File: src/rtl/dcache_wb_arbiter_if.sv
// Signal bundle between the write-buffer/uncached-store requesters, the arbiter and the AXI bridge.
// The master modport is the arbiter side; the slave modport is the environment side.
interface dcache_wb_arbiter_if #(
    parameter int unsigned ADDR_WIDTH = 32,
    parameter int unsigned LINE_WIDTH = 128
);
    logic                    fifo_wen_i;
    logic [ADDR_WIDTH-1:0]   fifo_awaddr_i;
    logic [LINE_WIDTH-1:0]   fifo_wdata_i;
    logic                    fifo_req_accept_o;
    logic                    fifo_bvalid_o;

    logic                    uc_wreq_i;
    logic [ADDR_WIDTH-1:0]   uc_awaddr_i;
    logic [31:0]             uc_wdata_i;
    logic [3:0]              uc_wstrb_i;
    logic                    uc_done_o;

    logic                    axi_wreq_o;
    logic [ADDR_WIDTH-1:0]   axi_awaddr_o;
    logic [LINE_WIDTH-1:0]   axi_wdata_o;
    logic [LINE_WIDTH/8-1:0] axi_wstrb_o;
    logic [7:0]              axi_len_o;
    logic                    axi_wready_i;
    logic                    axi_bvalid_i;

    logic                    busy_o;

    modport master (
        input  fifo_wen_i, fifo_awaddr_i, fifo_wdata_i,
        output fifo_req_accept_o, fifo_bvalid_o,
        input  uc_wreq_i, uc_awaddr_i, uc_wdata_i, uc_wstrb_i,
        output uc_done_o,
        output axi_wreq_o, axi_awaddr_o, axi_wdata_o, axi_wstrb_o, axi_len_o,
        input  axi_wready_i, axi_bvalid_i,
        output busy_o
    );

    modport slave (
        output fifo_wen_i, fifo_awaddr_i, fifo_wdata_i,
        input  fifo_req_accept_o, fifo_bvalid_o,
        output uc_wreq_i, uc_awaddr_i, uc_wdata_i, uc_wstrb_i,
        input  uc_done_o,
        input  axi_wreq_o, axi_awaddr_o, axi_wdata_o, axi_wstrb_o, axi_len_o,
        output axi_wready_i, axi_bvalid_i,
        input  busy_o
    );
endinterface

File: src/rtl/dcache_wb_arbiter.sv
// Round-robin arbiter between the dcache write buffer (full lines) and uncached stores (one word),
// issuing one AXI write at a time through an IDLE -> REQ -> RESP handshake.
module dcache_wb_arbiter #(
    parameter int unsigned ADDR_WIDTH = 32,
    parameter int unsigned LINE_WIDTH = 128
) (
    input logic                 clk,
    input logic                 rst,
    dcache_wb_arbiter_if.master bus
);
    localparam int unsigned STRB_WIDTH = LINE_WIDTH / 8;
    localparam int unsigned OFF        = $clog2(STRB_WIDTH);
    localparam int unsigned LANE_BITS  = OFF - 2;
    localparam logic [7:0]  LINE_LEN   = 8'(LINE_WIDTH / 32 - 1);

    typedef enum logic [1:0] {StIdle, StReq, StResp} state_e;
    typedef enum logic {OwnFifo, OwnUc} owner_e;

    state_e state_q, state_d;
    owner_e owner_q, owner_d;
    owner_e last_owner_q, last_owner_d;

    logic [ADDR_WIDTH-1:0] awaddr_q, awaddr_d;
    logic [LINE_WIDTH-1:0] wdata_q, wdata_d;
    logic [STRB_WIDTH-1:0] wstrb_q, wstrb_d;
    logic [7:0]            len_q, len_d;

    logic                  grant_uc;
    logic                  req_accept;
    logic                  fifo_bvalid;
    logic                  uc_done;
    logic [LANE_BITS-1:0]  uc_lane;
    logic [LINE_WIDTH-1:0] uc_line_data;
    logic [STRB_WIDTH-1:0] uc_line_strb;

    // Place the uncached word and its byte enables into the lane selected by the address.
    assign uc_lane      = bus.uc_awaddr_i[OFF-1:2];
    assign uc_line_data = LINE_WIDTH'(bus.uc_wdata_i) << {uc_lane, 5'b0};
    assign uc_line_strb = STRB_WIDTH'(bus.uc_wstrb_i) << {uc_lane, 2'b0};

    always_comb begin
        state_d      = state_q;
        owner_d      = owner_q;
        last_owner_d = last_owner_q;
        awaddr_d     = awaddr_q;
        wdata_d      = wdata_q;
        wstrb_d      = wstrb_q;
        len_d        = len_q;
        grant_uc     = 1'b0;
        req_accept   = 1'b0;
        fifo_bvalid  = 1'b0;
        uc_done      = 1'b0;

        unique case (state_q)
            StIdle: begin
                if (bus.fifo_wen_i || bus.uc_wreq_i) begin
                    // On a tie, hand the grant to whoever did not complete last.
                    grant_uc = bus.uc_wreq_i && (!bus.fifo_wen_i || last_owner_q == OwnFifo);
                    state_d  = StReq;
                    if (grant_uc) begin
                        owner_d  = OwnUc;
                        awaddr_d = bus.uc_awaddr_i;
                        wdata_d  = uc_line_data;
                        wstrb_d  = uc_line_strb;
                        len_d    = 8'd0;
                    end else begin
                        owner_d  = OwnFifo;
                        awaddr_d = {bus.fifo_awaddr_i[ADDR_WIDTH-1:OFF], {OFF{1'b0}}};
                        wdata_d  = bus.fifo_wdata_i;
                        wstrb_d  = {STRB_WIDTH{1'b1}};
                        len_d    = LINE_LEN;
                    end
                end
            end
            StReq: begin
                if (bus.axi_wready_i) begin
                    state_d    = StResp;
                    req_accept = (owner_q == OwnFifo);
                end
            end
            StResp: begin
                if (bus.axi_bvalid_i) begin
                    state_d      = StIdle;
                    last_owner_d = owner_q;
                    fifo_bvalid  = (owner_q == OwnFifo);
                    uc_done      = (owner_q == OwnUc);
                end
            end
            default: state_d = StIdle;
        endcase
    end

    always_ff @(posedge clk or negedge rst) begin
        if (!rst) begin
            state_q      <= StIdle;
            owner_q      <= OwnFifo;
            last_owner_q <= OwnFifo;
            awaddr_q     <= '0;
            wdata_q      <= '0;
            wstrb_q      <= '0;
            len_q        <= '0;
        end else begin
            state_q      <= state_d;
            owner_q      <= owner_d;
            last_owner_q <= last_owner_d;
            awaddr_q     <= awaddr_d;
            wdata_q      <= wdata_d;
            wstrb_q      <= wstrb_d;
            len_q        <= len_d;
        end
    end

    // AXI request side comes only from registers, so requester inputs never reach it directly.
    assign bus.axi_wreq_o        = (state_q == StReq);
    assign bus.axi_awaddr_o      = awaddr_q;
    assign bus.axi_wdata_o       = wdata_q;
    assign bus.axi_wstrb_o       = wstrb_q;
    assign bus.axi_len_o         = len_q;
    assign bus.busy_o            = (state_q != StIdle);
    assign bus.fifo_req_accept_o = req_accept;
    assign bus.fifo_bvalid_o     = fifo_bvalid;
    assign bus.uc_done_o         = uc_done;
endmodule

File: src/flat_wrapper.sv
// flat-port wrapper written by rule: the top's interface ports become plain ports
module dcache_wb_arbiter_flat 
#(
    parameter int unsigned ADDR_WIDTH = 32,
    parameter int unsigned LINE_WIDTH = 128
)
  (clk, rst, bus_fifo_wen_i, bus_fifo_awaddr_i, bus_fifo_wdata_i, bus_fifo_req_accept_o, bus_fifo_bvalid_o, bus_uc_wreq_i, bus_uc_awaddr_i, bus_uc_wdata_i, bus_uc_wstrb_i, bus_uc_done_o, bus_axi_wreq_o, bus_axi_awaddr_o, bus_axi_wdata_o, bus_axi_wstrb_o, bus_axi_len_o, bus_axi_wready_i, bus_axi_bvalid_i, bus_busy_o);
  dcache_wb_arbiter_if #(.ADDR_WIDTH(ADDR_WIDTH), .LINE_WIDTH(LINE_WIDTH)) bus_i ();
  input logic clk;
  input logic rst;
  input wire logic [$bits(bus_i.fifo_wen_i)-1:0] bus_fifo_wen_i;
  input wire logic [$bits(bus_i.fifo_awaddr_i)-1:0] bus_fifo_awaddr_i;
  input wire logic [$bits(bus_i.fifo_wdata_i)-1:0] bus_fifo_wdata_i;
  output wire logic [$bits(bus_i.fifo_req_accept_o)-1:0] bus_fifo_req_accept_o;
  output wire logic [$bits(bus_i.fifo_bvalid_o)-1:0] bus_fifo_bvalid_o;
  input wire logic [$bits(bus_i.uc_wreq_i)-1:0] bus_uc_wreq_i;
  input wire logic [$bits(bus_i.uc_awaddr_i)-1:0] bus_uc_awaddr_i;
  input wire logic [$bits(bus_i.uc_wdata_i)-1:0] bus_uc_wdata_i;
  input wire logic [$bits(bus_i.uc_wstrb_i)-1:0] bus_uc_wstrb_i;
  output wire logic [$bits(bus_i.uc_done_o)-1:0] bus_uc_done_o;
  output wire logic [$bits(bus_i.axi_wreq_o)-1:0] bus_axi_wreq_o;
  output wire logic [$bits(bus_i.axi_awaddr_o)-1:0] bus_axi_awaddr_o;
  output wire logic [$bits(bus_i.axi_wdata_o)-1:0] bus_axi_wdata_o;
  output wire logic [$bits(bus_i.axi_wstrb_o)-1:0] bus_axi_wstrb_o;
  output wire logic [$bits(bus_i.axi_len_o)-1:0] bus_axi_len_o;
  input wire logic [$bits(bus_i.axi_wready_i)-1:0] bus_axi_wready_i;
  input wire logic [$bits(bus_i.axi_bvalid_i)-1:0] bus_axi_bvalid_i;
  output wire logic [$bits(bus_i.busy_o)-1:0] bus_busy_o;
  assign bus_i.fifo_wen_i = bus_fifo_wen_i;
  assign bus_i.fifo_awaddr_i = bus_fifo_awaddr_i;
  assign bus_i.fifo_wdata_i = bus_fifo_wdata_i;
  assign bus_fifo_req_accept_o = bus_i.fifo_req_accept_o;
  assign bus_fifo_bvalid_o = bus_i.fifo_bvalid_o;
  assign bus_i.uc_wreq_i = bus_uc_wreq_i;
  assign bus_i.uc_awaddr_i = bus_uc_awaddr_i;
  assign bus_i.uc_wdata_i = bus_uc_wdata_i;
  assign bus_i.uc_wstrb_i = bus_uc_wstrb_i;
  assign bus_uc_done_o = bus_i.uc_done_o;
  assign bus_axi_wreq_o = bus_i.axi_wreq_o;
  assign bus_axi_awaddr_o = bus_i.axi_awaddr_o;
  assign bus_axi_wdata_o = bus_i.axi_wdata_o;
  assign bus_axi_wstrb_o = bus_i.axi_wstrb_o;
  assign bus_axi_len_o = bus_i.axi_len_o;
  assign bus_i.axi_wready_i = bus_axi_wready_i;
  assign bus_i.axi_bvalid_i = bus_axi_bvalid_i;
  assign bus_busy_o = bus_i.busy_o;
  dcache_wb_arbiter #(.ADDR_WIDTH(ADDR_WIDTH), .LINE_WIDTH(LINE_WIDTH)) u_core (.clk(clk), .rst(rst), .bus(bus_i));
endmodule
File: config.mk
export PLATFORM = ihp-sg13g2
export DESIGN_NAME = dcache_wb_arbiter_flat
export DESIGN_NICKNAME = d
export VERILOG_FILES = /design/src/rtl/dcache_wb_arbiter_if.sv /design/src/rtl/dcache_wb_arbiter.sv /design/src/flat_wrapper.sv
export SDC_FILE = /design/constraint.sdc
export NUM_CORES = 1
export LEC_CHECK = 0
export BUFFER_PORTS_ARGS = -buffer_cell sg13g2_buf_2
export CAP_MARGIN = 10
export CORE_MARGIN = 24
export CORE_UTILIZATION = 50
export CTS_BUF_LIST = sg13g2_buf_4
export DETAILED_ROUTE_END_ITERATION = 16
export PLACE_DENSITY_LB_ADDON = 0.3
export RECOVER_POWER = 25
export SLEW_MARGIN = 30
export SYNTH_ARGS = -nofsm -noshare
export SYNTH_HDL_FRONTEND = slang
export SYNTH_SLANG_ARGS = --single-unit
File: constraint.sdc
create_clock -name clk -period 1.2 [get_ports clk]
set_clock_uncertainty 0.05 [all_clocks]
set_input_delay 0.18 -clock clk [delete_from_list [all_inputs] [get_ports clk]]
set_output_delay 0.18 -clock clk [all_outputs]
set_load 0.01 [all_outputs]
## Word-level counts from Yosys, hierarchy flattened

Cells that the tools add are included.

| operators by class | value |
|---|---|
| shift operators | 2 |
| multiply operators | 0 |
| add/sub/neg operators | 0 |
| multiplexer cells | 15 |
| magnitude comparators | 0 |
| reductions and logical operators | 9 |
| equal/unequal tests | 5 |
| bitwise operators | 2 |
| divide/modulo/power cells | 0 |

Operator list:

| kind | number |
|---|---|
| $mux W128 | 1 |
| $shl A32 B7 Y128 | 1 |
| $mux W32 | 1 |
| $mux W16 | 1 |
| $shl A4 B4 Y16 | 1 |
| $mux W2 | 4 |
| $mux W1 | 7 |
| $pmux W2 S3 | 1 |
| $ne A2 B1 Y1 const B | 2 |
| $reduce_and A2 Y1 | 2 |
| $reduce_and A3 Y1 | 1 |
| $eq A2 B1 Y1 const B | 1 |
| $eq A2 B2 Y1 const B | 1 |
| $logic_not A2 Y1 | 1 |
| $logic_or A1 B1 Y1 | 2 |
| $ne A2 B2 Y1 const B | 1 |
| $not A1 Y1 | 2 |
| $reduce_bool A2 Y1 | 1 |
| $logic_and A1 B1 Y1 | 1 |
| $logic_not A1 Y1 | 1 |

| storage, ports and cells | value |
|---|---|
| memories kept | 0 |
| latch bits | 0 |
| ROM bits | 0 |
| register bits | 188 |
| RAM bits | 0 |
| word-level logic and storage cells | 40 |

## Longest topological paths before layout

Gate-level depths: netlist (run 1).

| logic depth | value |
|---|---|
| depth after elaboration | 4 |
| gate-level depth with buffers | 8 |
| depth with buffers taken out | 4 |

## Worst setup path after synthesis (run 1)

OpenSTA, ideal clock, no wires.

| path | value |
|---|---|
| path kind | register to register |
| start point | register u_core.state_q[1] |
| end point | register u_core.wdata_q[23], in the netlist u_core.bus.axi_wdata_o[23] |
| arrival | 0.912 ns |
| library setup time | 0.122 ns |
| period minus slack after synthesis | 1.084 ns |
| setup slack | 0.116 ns |
| cell stages (with the launch flop) | 8 |
| path through | dfrbpq_1 -> or2_1 -> buf_4 -> a21oi_1 -> buf_2 -> buf_8 -> buf_4 -> mux2_1 |

| on the way | value |
|---|---|
| word-level cells in the longest chain between the ends | 2 |

RTL lines:

| what | RTL line | source |
|---|---|---|
| start: declaration | dcache_wb_arbiter.sv:19 | `state_e state_q, state_d;` |
| start signal: assignment | dcache_wb_arbiter.sv:95 | `state_q <= StIdle;` |
| start signal: assignment | dcache_wb_arbiter.sv:103 | `state_q <= state_d;` |
| $logic_not A2 Y1 | dcache_wb_arbiter.sv:54 | `unique case (state_q)` |
| $reduce_and A2 Y1 (no source line) | - |  |
| end signal: assignment | dcache_wb_arbiter.sv:107 | `wdata_q <= wdata_d;` |
| end: declaration | dcache_wb_arbiter.sv:24 | `logic [LINE_WIDTH-1:0] wdata_q, wdata_d;` |

No other way between the ends.
A chain may end at the register's enable or synchronous reset.

## Worst setup path in the final report (run 1)

| path | value |
|---|---|
| start point | register u_core.state_q[1] |
| end point | register u_core.wdata_q[33], in the netlist u_core.bus.axi_wdata_o[33] |

Same word-level chain as after synthesis.

==> impl_metrics.env, run 1 <==
export IMPL_row_count=45
export IMPL_antenna_found_initial=0
export IMPL_worstSetupPathType="reg -> reg"
export IMPL_drv_fanout=1
export IMPL_worst_slack_ns=-0.0756
export IMPL_layout_commonest_cell="buf_2"
export IMPL_pre_cts_slack_ns=-0.0572
export IMPL_synth_cells=777
export IMPL_ys_types=26
export IMPL_multi_input_area_um2=5700
export IMPL_nNetsFinal=1751
export IMPL_start_util_pct=51.7
export IMPL_setup_tns_final_ns=-0.807
export IMPL_numCtsBuffers=49
export IMPL_grt_use_total_pct=14.5
export IMPL_cp_max_fo=8
export IMPL_startpoint="u_core.state_q[1]"
export IMPL_post_dp_hpwl_um=38900
export IMPL_power_leakage_uw=0.619
export IMPL_worstHoldStart="bus_fifo_wdata_i[111]"
export IMPL_setup_violations_final=34
export IMPL_regArea_um2=8870
export IMPL_power_density_nw_per_um2=1050
export IMPL_cp_end_kind="flop"
export IMPL_clk_pin_slew_ns=0.05
export IMPL_post_route_period_util_pct=106
export IMPL_drv_slew=0
export IMPL_ctsRootBufferMaster="buf_4"
export IMPL_drc=0
export IMPL_num_tap_cells=0
export IMPL_grt_max_degree=17
export IMPL_io_pin_count=423
export IMPL_violations="max-fanout violations, negative setup slack"
export IMPL_grt_pass1_vias=9496
export IMPL_tightest_slew_ns=0.278
export IMPL_period_needed_ns=1.28
export IMPL_synth_area_um2=15400
export IMPL_yosysSeqAreaShare_pct=57.6
export IMPL_die_height_um=224
export IMPL_holdWs_ns=0.0231
export IMPL_avgViaCountPerCell=6.48
export IMPL_clock_fmax_mhz=784
export IMPL_critPathLaunchType="flop"
export IMPL_nFillCells=883
export IMPL_drive_gt1_share_pct=38.9
export IMPL_place_congestion=0.627
export IMPL_placed_area_um2=20300
export IMPL_syn_area_per_cell_um2=19.8
export IMPL_run_status="finished, violations left"
export IMPL_ys_warn_count=1
export IMPL_portBuffers=412
export IMPL_cp_required_ns=1.42
export IMPL_die_area_um2=50000
export IMPL_drt_iter0_drc=1036
export IMPL_dr_wl_metal3_um=25100
export IMPL_core_area_um2=29800
export IMPL_vias=9891
export IMPL_vdd_drop_max_uv=14400
export IMPL_wl_per_cell_um=39.7
export IMPL_slew_headroom_pct=88.9
export IMPL_cts_sinks=181
export IMPL_die_x_um=224
export IMPL_area_growth_pct=60.4
export IMPL_grt_overflow=0
export IMPL_cts_htree_levels=5
export IMPL_wl_metal4_um=5780
export IMPL_cts_tree="built"
export IMPL_min_path_type="in -> reg"
export IMPL_rsz0062_at_grt="true"
export IMPL_clock_latency_ns=0.40
export IMPL_antenna_left=0
export IMPL_design_area_um2=24700
export IMPL_cap_violations=0
export IMPL_ys_ff_latch=181
export IMPL_arrival_ns=1.50
export IMPL_wirelength_um=60500
export IMPL_final_cell_mix="buf_2, dlygate4sd3_1, dfrbpq_1"
export IMPL_grt_pass1_wl_um=80900
export IMPL_diodes=0
export IMPL_cts_max_path_buffers=3
export IMPL_drtPass1Iterations=4
export IMPL_wl_metal2_um=29600
export IMPL_reg2reg_from="u_core.state_q[1]"
export IMPL_final_hold_violation_count=0
-- report_power, final --
part	internal, uW	total, uW	switching (uW)
clock network	1520	3100	1570
registers	12000	13100	1130
logic	5240	9850	4610
-- critical path: stages (launching register included) --
cell and delay, ns:
dfrbpq_2 0.21, or2_1 0.15, buf_2 0.10, a21o_1 0.13
buf_8 0.11, buf_8 0.10, buf_4 0.09, a22oi_1 0.12
nand2_1 0.09
-- layout make-up --
class	instances	area share (%)
Timing Repair Buffer	752	36.8
Sequential cell	181	35.9
Multi-Input combinational cell	486	23.1
Clock buffer	49	2.88
Inverter	41	0.911
Clock inverter	11	0.242
Tie cell	6	0.176
-- kinds of logic after synthesis --
logic type	count (synthesis)	synth area share [%]
AOI/OAI and AO/OA	188	12.6
DFF	181	57.6
and+or+nand+nor	179	9.97
muxes	119	14.0
buffers and inverters	109	5.80
other	1	0.0471
-- cell usage after synthesis (all sizes together) --
| cell type | number | area share, % |
|---|---|---|
| a21oi | 18 | 1.1 |
| nand2 | 117 | 6.0 |
| tielo | 1 | 0.047 |
| nor2b | 3 | 0.18 |
| or2 | 2 | 0.12 |
| and2 | 25 | 1.5 |
| buf | 68 | 4.3 |
| inv | 41 | 1.5 |
| nor3 | 1 | 0.059 |
| nand2b | 3 | 0.18 |
| nor4 | 19 | 1.5 |
| a21o | 20 | 1.6 |
| o21ai | 61 | 3.6 |
| and3 | 1 | 0.082 |
| dfrbpq | 181 | 58 |
| mux2 | 119 | 14 |
| a22oi | 89 | 6.3 |
| nor2 | 6 | 0.28 |
| nand3 | 2 | 0.12 |
-- through the flow --
stage	std cells	total power (uW)	util [%]
floorplan	782	16700	-
global placement	1273	20900	68.2
detailed placement	1274	21200	68.2
CTS	1486	24500	79.4
global route	1526	27000	82.9
finish	1526	26100	82.9
-- what timing repair did --
| item | CTS | global route |
|---|---|---|
| pin swaps | 7 | 97 |
| setup buffers | 1 | 13 |
| hold endpoints to repair | 125 | 25 |
| hold buffers | 151 | 28 |
| resized for setup | 17 | 66 |
| endpoints found under the setup margin | 105 | 144 |
-- flip-flops by register name, summed over array words and instances, names as in the netlist --
signal and count:
u_core.bus.axi_wstrb_o 16, u_core.bus.axi_wdata_o 128, u_core.bus.axi_awaddr_o 32, u_core.state_q 2
u_core.bus.axi_len_o 1, u_core.owner_q 1, u_core.last_owner_q 1
-- per-layer routing --
metal   vias up  track usage (%)  part of all wire [%]
Metal1     4360                -                     -
Metal2     4815             36.1                    49
Metal3      697             22.1                    41
Metal4       19             1.51                   9.5
Metal5        -                0                  0.12
-- path summary, 6_finish.rpt --
| path | depth (start not counted) | slack, ns | end |
|---|---|---|---|
| min | 3 | 0.02 | u_core.bus.axi_wdata_o[111] |
| max | 8 | -0.08 | u_core.bus.axi_wdata_o[33] |
| max in group asynchronous | 4 | 0.19 | u_core.bus.axi_awaddr_o[16] |
| min reg2reg | 2 | 0.24 | u_core.bus.axi_wstrb_o[9] |
| min in group asynchronous | 1 | 0.14 | u_core.bus.axi_wdata_o[69] |
| max reg2reg | 8 | -0.08 | u_core.bus.axi_wdata_o[33] |
No activity file was read; power rests on OpenSTA's default activity.
==> run 2, diff against run 1 <==
--- a/config.mk
+++ b/config.mk
@@ -8,7 +8,7 @@
 export BUFFER_PORTS_ARGS = -buffer_cell sg13g2_buf_2
 export CAP_MARGIN = 10
 export CORE_MARGIN = 24
-export CORE_UTILIZATION = 50
+export CORE_UTILIZATION = 40
 export CTS_BUF_LIST = sg13g2_buf_4
 export DETAILED_ROUTE_END_ITERATION = 16
 export PLACE_DENSITY_LB_ADDON = 0.3
==> run 2 against run 1 <==
Net effect: the flow still finishes with violations (max-fanout violations, negative setup slack); register-to-register slack improved by 0.06 ns; die area increased by 19%; power grew 2.6%; sequential share of layout area fell by 1.9 points; global-route usage is 3.0 points lower; hold slack improved by 0.014 ns; critical path type unchanged.
==> impl_metrics.env, run 2 (synthesized netlist as in run 1, its figures left out) <==
export IMPL_grt_util_metal2_pct=28.8
export IMPL_cts_max_path_buffers=3
export IMPL_area_growth_pct=69.3
export IMPL_worst_slack_ns=-0.0195
export IMPL_clock_latency_ns=0.40
export IMPL_slew_headroom_pct=88.7
export IMPL_wl_per_cell_um=37.2
export IMPL_grt_use_total_pct=11.5
export IMPL_cp_required_ns=1.42
export IMPL_final_cell_mix="buf_2, dlygate4sd3_1, dfrbpq_1"
export IMPL_arrival_ns=1.44
export IMPL_drt_iter0_drc=833
export IMPL_crit_top_cell="buf_16"
export IMPL_nNetsFinal=1804
export IMPL_cp_slowest_cell="dfrbpq_2"
export IMPL_die_height_um=244
export IMPL_die_area_um2=59600
export IMPL_antenna_left=0
export IMPL_post_route_period_util_pct=102
export IMPL_drv_slew=0
export IMPL_drc=0
export IMPL_power_leakage_uw=1.03
export IMPL_metal3_usage_pct=17.8
export IMPL_numCtsBuffers=49
export IMPL_rsz0062_at_grt="true"
export IMPL_final_hold_violation_count=0
export IMPL_fin_util_pct=69.1
export IMPL_grt_max_degree=17
export IMPL_holdWs_ns=0.0372
export IMPL_drtPass1Iterations=5
export IMPL_post_dp_hpwl_um=39600
export IMPL_num_tap_cells=0
export IMPL_crit_buf_inv=3
export IMPL_critPathTopFamily="simple AND/OR/NAND/NOR gates"
export IMPL_setup_violations_final=7
export IMPL_avgViaCountPerCell=6.10
export IMPL_cts_sinks=181
export IMPL_cp_end_kind="flop"
export IMPL_vdd_drop_max_uv=12300
export IMPL_portBuffers=412
export IMPL_largest_reg_flops=128
export IMPL_die_x_um=244
export IMPL_clock_fmax_mhz=820
export IMPL_nFillCells=1548
export IMPL_row_count=51
export IMPL_io_pin_count=423
export IMPL_critPathLaunchType="flop"
export IMPL_min_path_type="in -> reg"
export IMPL_cap_violations=0
export IMPL_grt_overflow=0
export IMPL_drive_gt1_share_pct=40.8
export IMPL_run_status="finished, violations left"
export IMPL_tightest_slew_ns=0.283
export IMPL_grt_busiest_layer="Metal2"
export IMPL_cts_tree="built"
export IMPL_layout_commonest_cell="buf_2"
export IMPL_worstSetupPathType="reg -> reg"
export IMPL_use_metal4_pct=0.874
export IMPL_antenna_found_initial=0
export IMPL_wirelength_um=58800
export IMPL_clk_pin_slew_ns=0.05
export IMPL_core_area_um2=37800
export IMPL_cts_htree_levels=5
export IMPL_crit_chain="or2_2, a21o_1, buf_8, buf_16, buf_16, a22oi_1, nand2_1"
export IMPL_cp_max_fo=8
export IMPL_violations="max-fanout violations, negative setup slack"
export IMPL_start_util_pct=40.8
export IMPL_power_density_nw_per_um2=1030
export IMPL_drv_fanout=1
export IMPL_vias=9635
export IMPL_ctsRootBufferMaster="buf_4"
export IMPL_diodes=0
export IMPL_place_congestion=0.618
export IMPL_grt_pass1_wl_um=75700
export IMPL_period_needed_ns=1.22
export IMPL_slowest_delay_ns=0.20
export IMPL_grt_pass1_vias=9223
## run 2: final cells by class
| type | count | area (um^2) | area share, % |
|---|---|---|---|
| multi-input cells | 486 | 5820 | 22.3 |
| repair buffers | 805 | 10300 | 39.7 |
| tie cells | 6 | 43.5 | 0.167 |
| clock buffers | 49 | 711 | 2.73 |
| flip-flops and latches | 181 | 8870 | 34.0 |
| inverters | 41 | 225 | 0.863 |
| clock inverters | 11 | 59.9 | 0.230 |
## run 2: power breakdown
group,internal [uW],switching [uW]
logic,6070,4590
clock network,1520,1560
registers,12000,1010
## run 2: worst register-to-register path, stage delays in order (launching register included)
cell      delay, ns
dfrbpq_2       0.20
or2_2          0.19
a21o_1         0.16
buf_8          0.11
buf_16         0.10
buf_16         0.09
a22oi_1        0.11
nand2_1        0.10
## run 2: metrics by stage
step / TNS (ns) / total power [uW] / area, um^2 / setup WS, ns / cells
CTS: -0.0197 / 24700 / 24000 / -0.0161 / 1510
global placement: -0.833 / 21100 / 20300 / -0.0319 / 1272
detailed placement: -2.16 / 21200 / 20300 / -0.0840 / 1272
finish: -0.0885 / 26700 / 26100 / -0.0195 / 1579
floorplan: 0 / 16700 / 15400 / 0.116 / 782
global route: -3.64 / 27800 / 26100 / -0.134 / 1579
## run 2: metal layers
metal   vias to the layer above  wire [um]
Metal1                     4472          -
Metal2                     4702      30300
Metal3                      455      24700
Metal4                        6       3680
Metal5                        -         30
## run 2: path summary, 6_finish.rpt
kind                                            from  depth (start not counted)  slack, ns                     endpoint
max                                u_core.state_q[0]                          7      -0.02   u_core.bus.axi_wdata_o[49]
min                            bus_fifo_wdata_i[105]                          3       0.04  u_core.bus.axi_wdata_o[105]
max reg2reg                        u_core.state_q[0]                          7      -0.02   u_core.bus.axi_wdata_o[49]
min reg2reg                u_core.bus.axi_wstrb_o[7]                          2       0.24    u_core.bus.axi_wstrb_o[7]
max in group asynchronous                        rst                          5       0.02   u_core.bus.axi_wdata_o[65]
min in group asynchronous                        rst                          3       0.55   u_core.bus.axi_wdata_o[27]
## run 2: what timing repair did
action                                  in CTS  in global routing
resized for setup                           12                135
endpoints found under the setup margin     100                121
setup buffers                                6                 21
pin swaps                                    2                 58
endpoints found under the hold margin      146                 32
hold buffers                               172                 48
==> run 3, diff against run 2 <==
--- a/config.mk
+++ b/config.mk
@@ -6,13 +6,16 @@
 export NUM_CORES = 1
 export LEC_CHECK = 0
 export BUFFER_PORTS_ARGS = -buffer_cell sg13g2_buf_2
-export CAP_MARGIN = 10
+export CAP_MARGIN = 20
+export CELL_PAD_IN_SITES_DETAIL_PLACEMENT = 1
+export CELL_PAD_IN_SITES_GLOBAL_PLACEMENT = 2
 export CORE_MARGIN = 24
-export CORE_UTILIZATION = 40
+export CORE_UTILIZATION = 32
 export CTS_BUF_LIST = sg13g2_buf_4
 export DETAILED_ROUTE_END_ITERATION = 16
 export PLACE_DENSITY_LB_ADDON = 0.3
 export RECOVER_POWER = 25
+export SETUP_SLACK_MARGIN = 0.3
 export SLEW_MARGIN = 30
 export SYNTH_ARGS = -nofsm -noshare
 export SYNTH_HDL_FRONTEND = slang
==> run 3 against run 2 <==
Net effect: the run still ends with max-fanout violations, negative setup slack unresolved; register-to-register slack worse by 0.16 ns; hold slack worse by 0.023 ns; sequential power up 5%; sequential share of layout area down 4.7 points; design area up 19%; largest power group is now combinational logic.
==> impl_metrics.env, run 3 (synthesized netlist as in run 1, its figures left out) <==
export IMPL_run_status="finished, violations left"
export IMPL_violations="max-fanout violations, negative setup slack"
export IMPL_clock_fmax_mhz=724
export IMPL_r2r_end="u_core.bus.axi_wdata_o[13]"
export IMPL_wirelength_um=72700
export IMPL_worstHoldStart="bus_fifo_awaddr_i[22]"
export IMPL_instances_no_fill=1801
export IMPL_grt_max_degree=17
export IMPL_num_tap_cells=0
export IMPL_layout_commonest_cell="buf_2"
export IMPL_grt_overflow=0
export IMPL_period_needed_ns=1.38
export IMPL_rrSetupSlack_ns=-0.18
export IMPL_vias=10600
export IMPL_clk_pin_slew_ns=0.05
export IMPL_arrival_ns=1.61
export IMPL_die_x_um=267
export IMPL_grt_util_metal2_pct=29.8
export IMPL_portBuffers=412
export IMPL_nNetsFinal=2026
export IMPL_antenna_found_initial=0
export IMPL_row_count=57
export IMPL_reg2reg_from="u_core.state_q[1]"
export IMPL_seq_power_share_pct=40.5
export IMPL_slew_headroom_pct=88.2
export IMPL_grt_use_total_pct=11.6
export IMPL_metal3_usage_pct=17.3
export IMPL_critPathTopFamily="buffers and inverters"
export IMPL_p_int_uw=24800
export IMPL_worstSetupPathType="reg -> reg"
export IMPL_final_hold_violation_count=0
export IMPL_grt_busiest_layer="Metal2"
export IMPL_io_pin_count=423
export IMPL_tightest_slew_ns=0.296
export IMPL_cp_end_kind="flop"
export IMPL_wl_per_cell_um=40.4
export IMPL_avgViaCountPerCell=5.88
export IMPL_dp_cells=1286
export IMPL_fin_total_pwr_uw=33900
export IMPL_use_metal4_pct=0.753
export IMPL_vdd_drop_max_uv=33100
export IMPL_post_route_period_util_pct=115
export IMPL_diodes=0
export IMPL_drt_iter0_drc=712
export IMPL_slowest_delay_ns=0.19
export IMPL_crit_chain="buf_1, buf_1, or2_2, a21o_2, buf_8, buf_16, buf_8, a22oi_1, nand2_1"
export IMPL_power_leakage_uw=1.21
export IMPL_drv_slew=0
export IMPL_drc=0
export IMPL_critPathLaunchType="flop"
export IMPL_holdPathStages=3
export IMPL_post_dp_hpwl_um=43900
export IMPL_nFillCells=2761
export IMPL_cts_sinks=181
export IMPL_start_util_pct=32.6
export IMPL_ctsRootBufferMaster="buf_4"
export IMPL_cap_violations=0
export IMPL_die_area_um2=71500
export IMPL_setup_tns_final_ns=-15.28
export IMPL_drive_gt1_share_pct=44.6
export IMPL_largest_reg_flops=128
export IMPL_setup_violations_final=184
export IMPL_hold_end="u_core.bus.axi_awaddr_o[22]"
export IMPL_die_height_um=267
export IMPL_grt_pass1_wl_um=92800
export IMPL_cts_max_path_buffers=3
export IMPL_drv_fanout=1
export IMPL_clock_latency_ns=0.41
export IMPL_drtPass1Iterations=5
export IMPL_power_density_nw_per_um2=1090
export IMPL_area_growth_pct=102
export IMPL_cts_htree_levels=5
export IMPL_final_cell_mix="buf_2, buf_1, dlygate4sd3_1"
export IMPL_swShare_pct=26.9
export IMPL_core_area_um2=47300
export IMPL_min_path_type="in -> reg"
export IMPL_crit_buf_inv=5
export IMPL_antenna_left=0
export IMPL_cp_slowest_cell="dfrbpq_1"
export IMPL_comb_power_share_pct=49.9
export IMPL_ff2ff_path_depth=9
export IMPL_cp_max_fo=8
export IMPL_numCtsBuffers=49
export IMPL_grt_pass1_vias=10700
export IMPL_switching_power_uw=9130
export IMPL_p_clk_share_pct=9.6
export IMPL_cp_required_ns=1.43
export IMPL_rsz0062_at_grt="true"
export IMPL_place_congestion=0.595
export IMPL_worst_slack_ns=-0.182
export IMPL_cts_tree="built"
-- run 3: cell types whose count changed in the layout (fill, tap and decap cells not counted), moves of 4 or more --
cell,change
nand2_2,+16
buf_1,+220
buf_2,-138
buf_4,-4
nand2_1,-16
buf_8,+123
dfrbpq_2,+123
dlygate4sd3_1,-19
dfrbpq_1,-123
buf_16,+40
-- run 3: how the worst max path moves through the flow --
| stage | slack, ns | end | start | depth (start not counted) |
|---|---|---|---|---|
| final | -0.18 | u_core.bus.axi_wdata_o[13] | u_core.state_q[1] | 9 |
| after global placement | -0.08 | u_core.bus.axi_wdata_o[10] | bus_fifo_wen_i | 8 |
| after floorplan | 0.14 | u_core.bus.axi_wdata_o[66] | u_core.state_q[1] | 8 |
| after global routing | -0.27 | u_core.last_owner_q | u_core.state_q[1] | 14 |
| after detailed placement | -0.12 | u_core.bus.axi_wdata_o[6] | bus_fifo_wen_i | 8 |
| after CTS | -0.08 | bus_uc_done_o | u_core.state_q[1] | 5 |
-- run 3: tightest hold or removal path: cells and delay by family --
family | cells | cell delay (ns)
multiplexers | 2 | 0.17
buffers and inverters | 1 | 0.06
-- run 3: final cells by class --
| cell class | count | area [um^2] | share of cell area (%) |
|---|---|---|---|
| clock buffer | 49 | 711 | 2.29 |
| clock inverter | 11 | 59.9 | 0.193 |
| inverter | 41 | 225 | 0.725 |
| multi-input combinational | 486 | 5870 | 18.9 |
| sequential | 181 | 9090 | 29.3 |
| tie | 6 | 43.5 | 0.140 |
| timing repair buffer | 1027 | 15000 | 48.4 |
-- run 3: power groups by stage --
stage	clock network, uW	registers (uW)	logic (uW)
global placement	0	12900	8460
CTS	3170	13000	13200
global route	3530	13900	17800
floorplan	0	13300	3740
finish	3250	13700	16900
detailed placement	0	13000	8580
-- run 3: what timing repair did --
action / CTS / global route
pin swaps: 112 / 30
endpoints found under the setup margin: 362 / 364
hold endpoints to repair: 162 / 5
setup buffers: 165 / 89
hold buffers: 195 / 6
gates resized for setup: 279 / 217
-- run 3: metrics by stage --
| step | instance area, um^2 | setup slack [ns] | util, % | hold WS [ns] |
|---|---|---|---|---|
| 5_1_grt | 31000 | -0.271 | 65.7 | -0.0333 |
| 3_3_place_gp | 20600 | -0.0788 | 43.5 | 0.221 |
| 2_1_floorplan | 15700 | 0.140 | - | 0.221 |
| 4_1_cts | 28400 | -0.0782 | 60.1 | 0.000104 |
| 3_5_place_dp | 20600 | -0.118 | 43.5 | 0.227 |
| 6_report | 31000 | -0.182 | 65.7 | 0.0146 |
-- run 3: routing by layer --
metal,part of all wire (%),wire length [um]
Metal5,0.014,10
Metal3,40,28900
Metal4,4.1,2980
Metal2,56,40800
